===== config.mk =====
export PLATFORM = ihp-sg13g2
export DESIGN_NAME = branch_predict_ctrl
export DESIGN_NICKNAME = d
export VERILOG_FILES = /design/src/rtl/branch_predict_ctrl_pkg.sv /design/src/rtl/branch_predict_ctrl_counter_table.sv /design/src/rtl/branch_predict_ctrl.sv
export SDC_FILE = /design/constraint.sdc
export NUM_CORES = 1
export LEC_CHECK = 0
export ABC_CLOCK_PERIOD_IN_PS = 1900
export BUFFER_PORTS_ARGS = -buffer_cell sg13g2_buf_2
export CORE_MARGIN = 22
export CORE_UTILIZATION = 36
export CTS_BUF_LIST = sg13g2_buf_8
export DETAILED_ROUTE_END_ITERATION = 8
export PLACE_DENSITY = 0.58
export SETUP_SLACK_MARGIN = 0.5
export SLEW_MARGIN = 25
export SYNTH_ARGS = -nofsm -noshare
export SYNTH_HDL_FRONTEND = slang
export SYNTH_HIERARCHICAL = 1
export SYNTH_SLANG_ARGS = --single-unit

===== constraint.sdc =====
create_clock -name clk -period 1.9 [get_ports clk]
set_clock_uncertainty 0.05 [all_clocks]
set_input_delay 0.19 -clock clk [delete_from_list [all_inputs] [get_ports clk]]
set_output_delay 0.19 -clock clk [all_outputs]
set_load 0.01 [all_outputs]

===== src/rtl/branch_predict_ctrl_pkg.sv =====
// Shared types for the branch-prediction controller: counter encodings,
// controller states and the in-flight prediction record.
package branch_predict_ctrl_pkg;

    localparam int unsigned BP_IDX_W = 6;

    typedef enum logic [1:0] {
        SNT = 2'b00,
        WNT = 2'b01,
        WT  = 2'b10,
        ST  = 2'b11
    } bp_ctr_e;

    typedef enum logic [1:0] {
        INIT,
        RUN,
        FLUSH
    } bp_state_e;

    typedef struct packed {
        logic [BP_IDX_W-1:0] idx;
        logic                pred;
    } bp_inflight_t;

    function automatic logic [1:0] ctr_next(input logic [1:0] ctr, input logic taken);
        if (taken) begin
            return (ctr == ST) ? ST : ctr + 2'd1;
        end
        return (ctr == SNT) ? SNT : ctr - 2'd1;
    endfunction

endpackage


===== src/rtl/branch_predict_ctrl_counter_table.sv =====
// 2-bit saturating counter table: async read, one training write port and
// an initialisation write port that takes priority.
module bp_counter_table
    import branch_predict_ctrl_pkg::*;
#(
    parameter int unsigned IDX_W = BP_IDX_W
) (
    input  logic             clk,
    input  logic [IDX_W-1:0] i_rd_idx,
    output logic [1:0]       o_rd_ctr,
    input  logic             i_upd_en,
    input  logic [IDX_W-1:0] i_upd_idx,
    input  logic             i_upd_taken,
    input  logic             i_init_en,
    input  logic [IDX_W-1:0] i_init_idx
);

    localparam int unsigned ENTRIES = 1 << IDX_W;

    logic [1:0] r_ctr [ENTRIES];

    // No bypass: a lookup racing a write to the same entry sees the old value.
    assign o_rd_ctr = r_ctr[i_rd_idx];

    always_ff @(posedge clk) begin
        if (i_init_en) begin
            r_ctr[i_init_idx] <= WNT;
        end else if (i_upd_en) begin
            r_ctr[i_upd_idx] <= ctr_next(r_ctr[i_upd_idx], i_upd_taken);
        end
    end

endmodule


===== src/rtl/branch_predict_ctrl.sv =====
// Branch-prediction controller: table init sequencing, in-flight prediction
// FIFO, resolve/train handling, mispredict flush and statistics.
module branch_predict_ctrl
    import branch_predict_ctrl_pkg::*;
#(
    parameter int unsigned IDX_W = BP_IDX_W,
    parameter int unsigned DEPTH = 4
) (
    input  logic             clk,
    input  logic             rst,
    input  logic             lkp_valid,
    input  logic [IDX_W-1:0] lkp_idx,
    output logic             lkp_ready,
    output logic             lkp_predict,
    input  logic             res_valid,
    input  logic             res_taken,
    output logic             flush,
    output logic             redirect_taken,
    output logic             res_err,
    output logic [15:0]      mispredict_cnt
);

    localparam int unsigned PTR_W = $clog2(DEPTH);
    localparam logic [PTR_W:0] FULL_CNT = (PTR_W+1)'(DEPTH);

    typedef struct packed {
        logic [IDX_W-1:0] idx;
        logic             pred;
    } inflight_t;

    bp_state_e        r_state;
    logic [IDX_W-1:0] r_init_idx;
    inflight_t        r_fifo [DEPTH];
    logic [PTR_W-1:0] r_wr_ptr;
    logic [PTR_W-1:0] r_rd_ptr;
    logic [PTR_W:0]   r_count;
    logic             r_flush;
    logic             r_redirect;
    logic             r_res_err;
    logic [15:0]      r_mcnt;

    logic [1:0]       w_rd_ctr;
    inflight_t        w_head;
    inflight_t        w_new;
    logic             w_run;
    logic             w_full;
    logic             w_push;
    logic             w_pop;
    logic             w_mispred;
    logic             w_empty_res;

    bp_counter_table #(
        .IDX_W(IDX_W)
    ) u_table (
        .clk        (clk),
        .i_rd_idx   (lkp_idx),
        .o_rd_ctr   (w_rd_ctr),
        .i_upd_en   (w_pop),
        .i_upd_idx  (w_head.idx),
        .i_upd_taken(res_taken),
        .i_init_en  (r_state == INIT),
        .i_init_idx (r_init_idx)
    );

    assign w_run       = (r_state == RUN);
    assign w_full      = (r_count == FULL_CNT);
    assign lkp_ready   = w_run && !w_full;
    assign lkp_predict = w_rd_ctr[1];
    assign w_push      = lkp_valid && lkp_ready;
    assign w_head      = r_fifo[r_rd_ptr];
    assign w_pop       = w_run && res_valid && (r_count != '0);
    assign w_empty_res = w_run && res_valid && (r_count == '0);
    assign w_mispred   = w_pop && (w_head.pred != res_taken);
    assign w_new       = '{idx: lkp_idx, pred: lkp_predict};

    assign flush          = r_flush;
    assign redirect_taken = r_redirect;
    assign res_err        = r_res_err;
    assign mispredict_cnt = r_mcnt;

    // Storage needs no reset; occupancy is tracked by r_count.
    always_ff @(posedge clk) begin
        if (w_push && !w_mispred) begin
            r_fifo[r_wr_ptr] <= w_new;
        end
    end

    always_ff @(posedge clk or posedge rst) begin
        if (rst) begin
            r_state    <= INIT;
            r_init_idx <= '0;
            r_wr_ptr   <= '0;
            r_rd_ptr   <= '0;
            r_count    <= '0;
            r_flush    <= 1'b0;
            r_redirect <= 1'b0;
            r_res_err  <= 1'b0;
            r_mcnt     <= '0;
        end else begin
            r_flush   <= w_mispred;
            r_res_err <= w_empty_res;
            case (r_state)
                INIT: begin
                    r_init_idx <= r_init_idx + 1'b1;
                    if (r_init_idx == '1) begin
                        r_state <= RUN;
                    end
                end
                RUN: begin
                    if (w_mispred) begin
                        // A push in the mispredicting cycle is dropped with the rest.
                        r_state    <= FLUSH;
                        r_redirect <= res_taken;
                        if (r_mcnt != '1) begin
                            r_mcnt <= r_mcnt + 1'b1;
                        end
                        r_wr_ptr <= '0;
                        r_rd_ptr <= '0;
                        r_count  <= '0;
                    end else begin
                        if (w_push) begin
                            r_wr_ptr <= r_wr_ptr + 1'b1;
                        end
                        if (w_pop) begin
                            r_rd_ptr <= r_rd_ptr + 1'b1;
                        end
                        case ({w_push, w_pop})
                            2'b10:   r_count <= r_count + 1'b1;
                            2'b01:   r_count <= r_count - 1'b1;
                            default: r_count <= r_count;
                        endcase
                    end
                end
                FLUSH: begin
                    r_state <= RUN;
                end
                default: begin
                    r_state <= INIT;
                end
            endcase
        end
    end

endmodule

# [Yosys cells after proc, flatten, opt, wreduce, memory -nomap -nowiden]
# Memory sizes are Yosys's and may differ from the RTL's.
# Index checks and enable logic that the tools add are counted.
# W data, S select, Z words.
[word_totals] reg_bits=34 memories=2 mem_bits_ro=0 elab_cells=81 out_inout_bits=21 latchBits=0 ramBits=156
[memory_table] memory="u_table.r_ctr" words=64 word_bits=2 read_ports=2 rd_ports_with_merged_regs=0 wr=1 line_no="branch_predict_ctrl_counter_table.sv:20" source="logic [1:0] r_ctr [ENTRIES];"
[memory_table] memory="r_fifo" words=4 word_bits=7 read_ports=1 rd_ports_with_merged_regs=0 wr=1 line_no="branch_predict_ctrl.sv:33" source="inflight_t r_fifo [DEPTH];"
[op_classes] n_mul=0 div_mod_pow=0 n_mux=28 n_shift=0 add_sub_neg=8 magnitude_cmp=0 n_reduce_logical=23 n_bitwise=0 eq_ne=11
[ops] operator="$mux W2" n=13
[ops] operator="$add A16 B1 Y16 const B" n=1
[ops] operator="$ne A16 B16 Y1 const B" n=1
[ops] operator="$mux W1" n=11
[ops] operator="$reduce_and A2 Y1" n=5
[ops] operator="$logic_and A1 B1 Y1" n=7
[ops] operator="$add A2 B1 Y2 const B" n=3
[ops] operator="$add A6 B1 Y6 const B" n=1
[ops] operator="$eq A2 B2 Y1 const B" n=3
[ops] operator="$eq A6 B6 Y1 const B" n=1
[ops] operator="$mux W6" n=1
[ops] operator="$pmux W2 S3" n=1
[ops] operator="$pmux W3 S2" n=1
[ops] operator="$reduce_bool A3 Y1" n=2
[ops] operator="$eq A2 B1 Y1 const B" n=2
[ops] operator="$logic_not A2 Y1" n=2
[ops] operator="$reduce_bool A2 Y1" n=2
[ops] operator="$add A3 B1 Y3 const B" n=1
[ops] operator="$eq A3 B3 Y1 const B" n=1
[ops] operator="$logic_not A3 Y1" n=1
[ops] operator="$mux W3" n=1
[ops] operator="$reduce_and A3 Y1" n=1
[ops] operator="$sub A3 B1 Y3 const B" n=1
[ops] operator="$logic_not A1 Y1" n=2
[ops] operator="other kinds (5)" n=5

# [Longest topological paths before layout]
[depth] depth_word=9 mapped_depth=15 depth_no_buf=10

# [Cells and area by module]
# Netlist, hierarchy kept.
[modules_own_cells] mod="bp_counter_table" cells_each=900 n_inst=1 area_each_um2=16006.4 seq_area_each_um2=6270.6
[modules_own_cells] mod="branch_predict_ctrl" cells_each=219 n_inst=1 area_each_um2=5116.6 seq_area_each_um2=3037.3

# [Worst setup path after synthesis]
# OpenSTA, ideal clock, no wires.
[synth_timing] path_type="flip-flop to flip-flop" from="reg r_rd_ptr[0]" to="mem u_table.r_ctr[34][0]" path_buffers=5 setup_ps=122 setup_slack_ps=-109 arrival_ps=1836 t_required_ps=1728 stages_incl_launch_ff=14 cell_sequence="dfrbpq_1 > buf_16 > mux4_1 > buf_16 > buf_16 > mux4_1 > mux4_1 > mux2_1 > a21o_1 > a221oi_1 > buf_8 > buf_16 > or2_1 > o21ai_1"
[synth_lines] element="from (decl)" line_no="branch_predict_ctrl.sv:35" source="logic [PTR_W-1:0] r_rd_ptr;"
[synth_lines] element="from (signal assigned)" line_no="branch_predict_ctrl.sv:125" source="r_rd_ptr <= r_rd_ptr + 1'b1;"
[synth_lines] element="to (decl)" line_no="branch_predict_ctrl_counter_table.sv:20"

==> results.md <==
* Cell repeated most along the worst path: sg13g2_a21oi_2
* Wire length of the first global-routing pass at 64000 um
* Diode insertion count for antenna repair at 0
* Number of max-fanout violations in the final report at 1
* Standby leakage power at 2040 nW
* Kind of start point of the critical path: register
* Crit path max fanout at 8
* Final setup vio count at 128
* Setup repair after global routing missed its margin: yes
* Final clock period utilization by the worst path at 1.19
* Kind of end point of the critical path: register
* Cell area after synthesis at 0.0203 mm2
* Final routed wirelength across all metal layers at 41500 um
* Remaining Overflow, GRT at 0
* Worst slew pin tran at 0.311 ns
* GRT Util Overall at 0.0682
* Cell family with most CP delay: buffers and inverters
* Clock root buffer: sg13g2_buf_8
* Mean routed wirelength per cell at around 26 um
* Worst Setup Slack, final at -0.365 ns
* Well Taps at 0
* Antenna violations before repair at 0
* Shortest clock period the worst path allows after layout at 2.26 ns
* Number of sinks on the clock net at 190
* Worst slew margin relative to its limit at 0.876
* Net count of the finished layout at 1583
* Vias at 9105
* IO Pins at 32
* Core Rows at 62
* Result of the run: complete, but fails checks
* Via/cell ratio at 5.79
* Total buffers and inverters traversed by the critical path at 7
* Placeable core region at approximately 0.056 mm2
* Maximum number of pins on one net before global-route repair at 17
* Series of cell instances along the critical path: mux4_1 -> buf_8 -> buf_16 -> buf_4 -> mux4_1 -> a22oi_1 -> a21oi_2 -> buf_1 -> a21oi_2 -> nand4_1 -> a21oi_2 -> buf_2 -> buf_8 -> buf_16 -> o21ai_1
* Number of buffers inserted during clock tree synthesis at 49
* Count of input and output buffers at 31
* Non-filler cells in the finished layout at 1573
* Worst Path Arrival at 2.40 ns
* Share of cells above drive strength 1 at 0.159
* Peak supply drop at 0.0127 V
* Clock transition at the registers of the reported paths at 0.03 ns
* Placed wire-length estimate after detailed placement at 31400 um
* Antenna violation net count after detailed routing at 0
* Worst hold margin at 0.0618 ns
* Max Clock Freq at roughly 0.44 GHz
* Worst EP required at around 2 ns
* Width of the die at about 280 um
* Weighted congestion reported at the end of routability-driven placement at 0.496
* Post-synthesis to final-layout area growth at 27.1%
* Cells after Synth at about 1100
* TritonCTS clock tree: done
* Post-route DRC violation count at 0
* Average cell area after synthesis at approximately 19 um2
* Largest stage delay on the critical path at between 0.2 and 0.3 ns
* Count of routing violations after the opening detailed-route iteration at 418
* Max-slew violation count at 0
* Worst path slowest cell: sg13g2_mux4_1
* Type of the worst setup path: reg2reg
* Maximum number of buffers from clock root to sink at 3
* Source-to-sink clock delay at the later pin of the worst-skew pair at 0.31 ns
* Starting utilization of the core area at 0.366
* Drt pass-1 iters at 4
* Area enclosed by the die boundary at between 0.07 and 0.08 mm2
* Number of warnings printed during yosys synthesis at 4
* MaxCap Viol Count at 0
* Power density of the placed cells at 331 mW/mm2
* Cell count after placement at 1484
* Failing checks: fanout limit, setup timing
* H-tree lvl count at 5
* Class of the tightest hold or removal check: in2reg
* Die Y-Extent at 282 um
* Vias in the first global route at 9364
* Final hold violations at 0
## registers in the layout, summed over array words and instances, names as in the netlist
| name | count |
|---|---|
| r_count | 3 |
| r_wr_ptr | 2 |
| r_fifo | 28 |
| redirect_taken | 1 |
| mispredict_cnt | 16 |
| r_rd_ptr | 2 |
| r_init_idx | 6 |
| flush | 1 |
| u_table/r_ctr | 128 |
| r_state | 2 |
| res_err | 1 |
## metal layers
metal   wire length (um)  part of all wire  GRT usage
Metal2             22100              0.53      0.166
Metal3             18500              0.45      0.111
Metal5                18           0.00043          0
Metal4               838             0.020    0.00129
## cells in the final DEF (no fill, tap or decap), drive strengths merged, types with 10 or more instances in the layout
master / count
dfrbpq: 190
tiehi: 156
a21oi: 73
nor2b: 14
buf: 415
o21ai: 137
nand2: 148
mux4: 64
and2: 13
nor3: 14
inv: 16
mux2: 41
xor2: 10
xnor2: 14
nor2: 85
or2: 66
nand3: 69
## power by group
| part | internal [W] | switching, W |
|---|---|---|
| sequential | 0.00522 | 0 |
| clock | 0.00189 | 0.00118 |
| combinational | 0.000136 | 0.000119 |
## through the flow
stage	power, W	worst slack, ns	setup TNS, ns	util	instance area [um2]
after floorplan	0.00543	-0.0794	-7.39	-	21500
after global placement	0.00548	-0.371	-41.15	0.419	23300
after detailed placement	0.00548	-0.562	-49.17	0.419	23300
after CTS	0.00860	-0.371	-41.93	0.456	25300
after global routing	0.00880	-0.468	-54.48	0.465	25800
final	0.00856	-0.365	-40.71	0.465	25800
## timing repair
item                       CTS  global route
hold buffers                 0             0
gates resized for setup     71            39
pin swaps                   25            45
setup endpoints to repair  180           181
setup buffers               25            12
## cell type report
class	count	area, um2
Tie cell	156	1130
Multi-Input combinational cell	796	9410
Clock buffer	49	1160
Timing Repair Buffer	366	4720
Sequential cell	190	9320
Fill cell	3214	29700
Clock inverter	3	16.3
Inverter	13	70.8
## final timing paths
path	from	endpoint	slack, ns	cells after the start
setup / recovery	r_rd_ptr[0]	u_table/r_ctr[37][1]	-0.36	15
hold / removal	lkp_idx[5]	r_fifo[2][6]	0.06	2
setup reg to reg	r_rd_ptr[0]	u_table/r_ctr[37][1]	-0.36	15
hold reg to reg	mispredict_cnt[10]	mispredict_cnt[10]	0.25	1
max in group asynchronous	rst	r_state[0]	1.22	4
min in group asynchronous	rst	mispredict_cnt[12]	0.08	2
(Power assumes the default switching activity.)
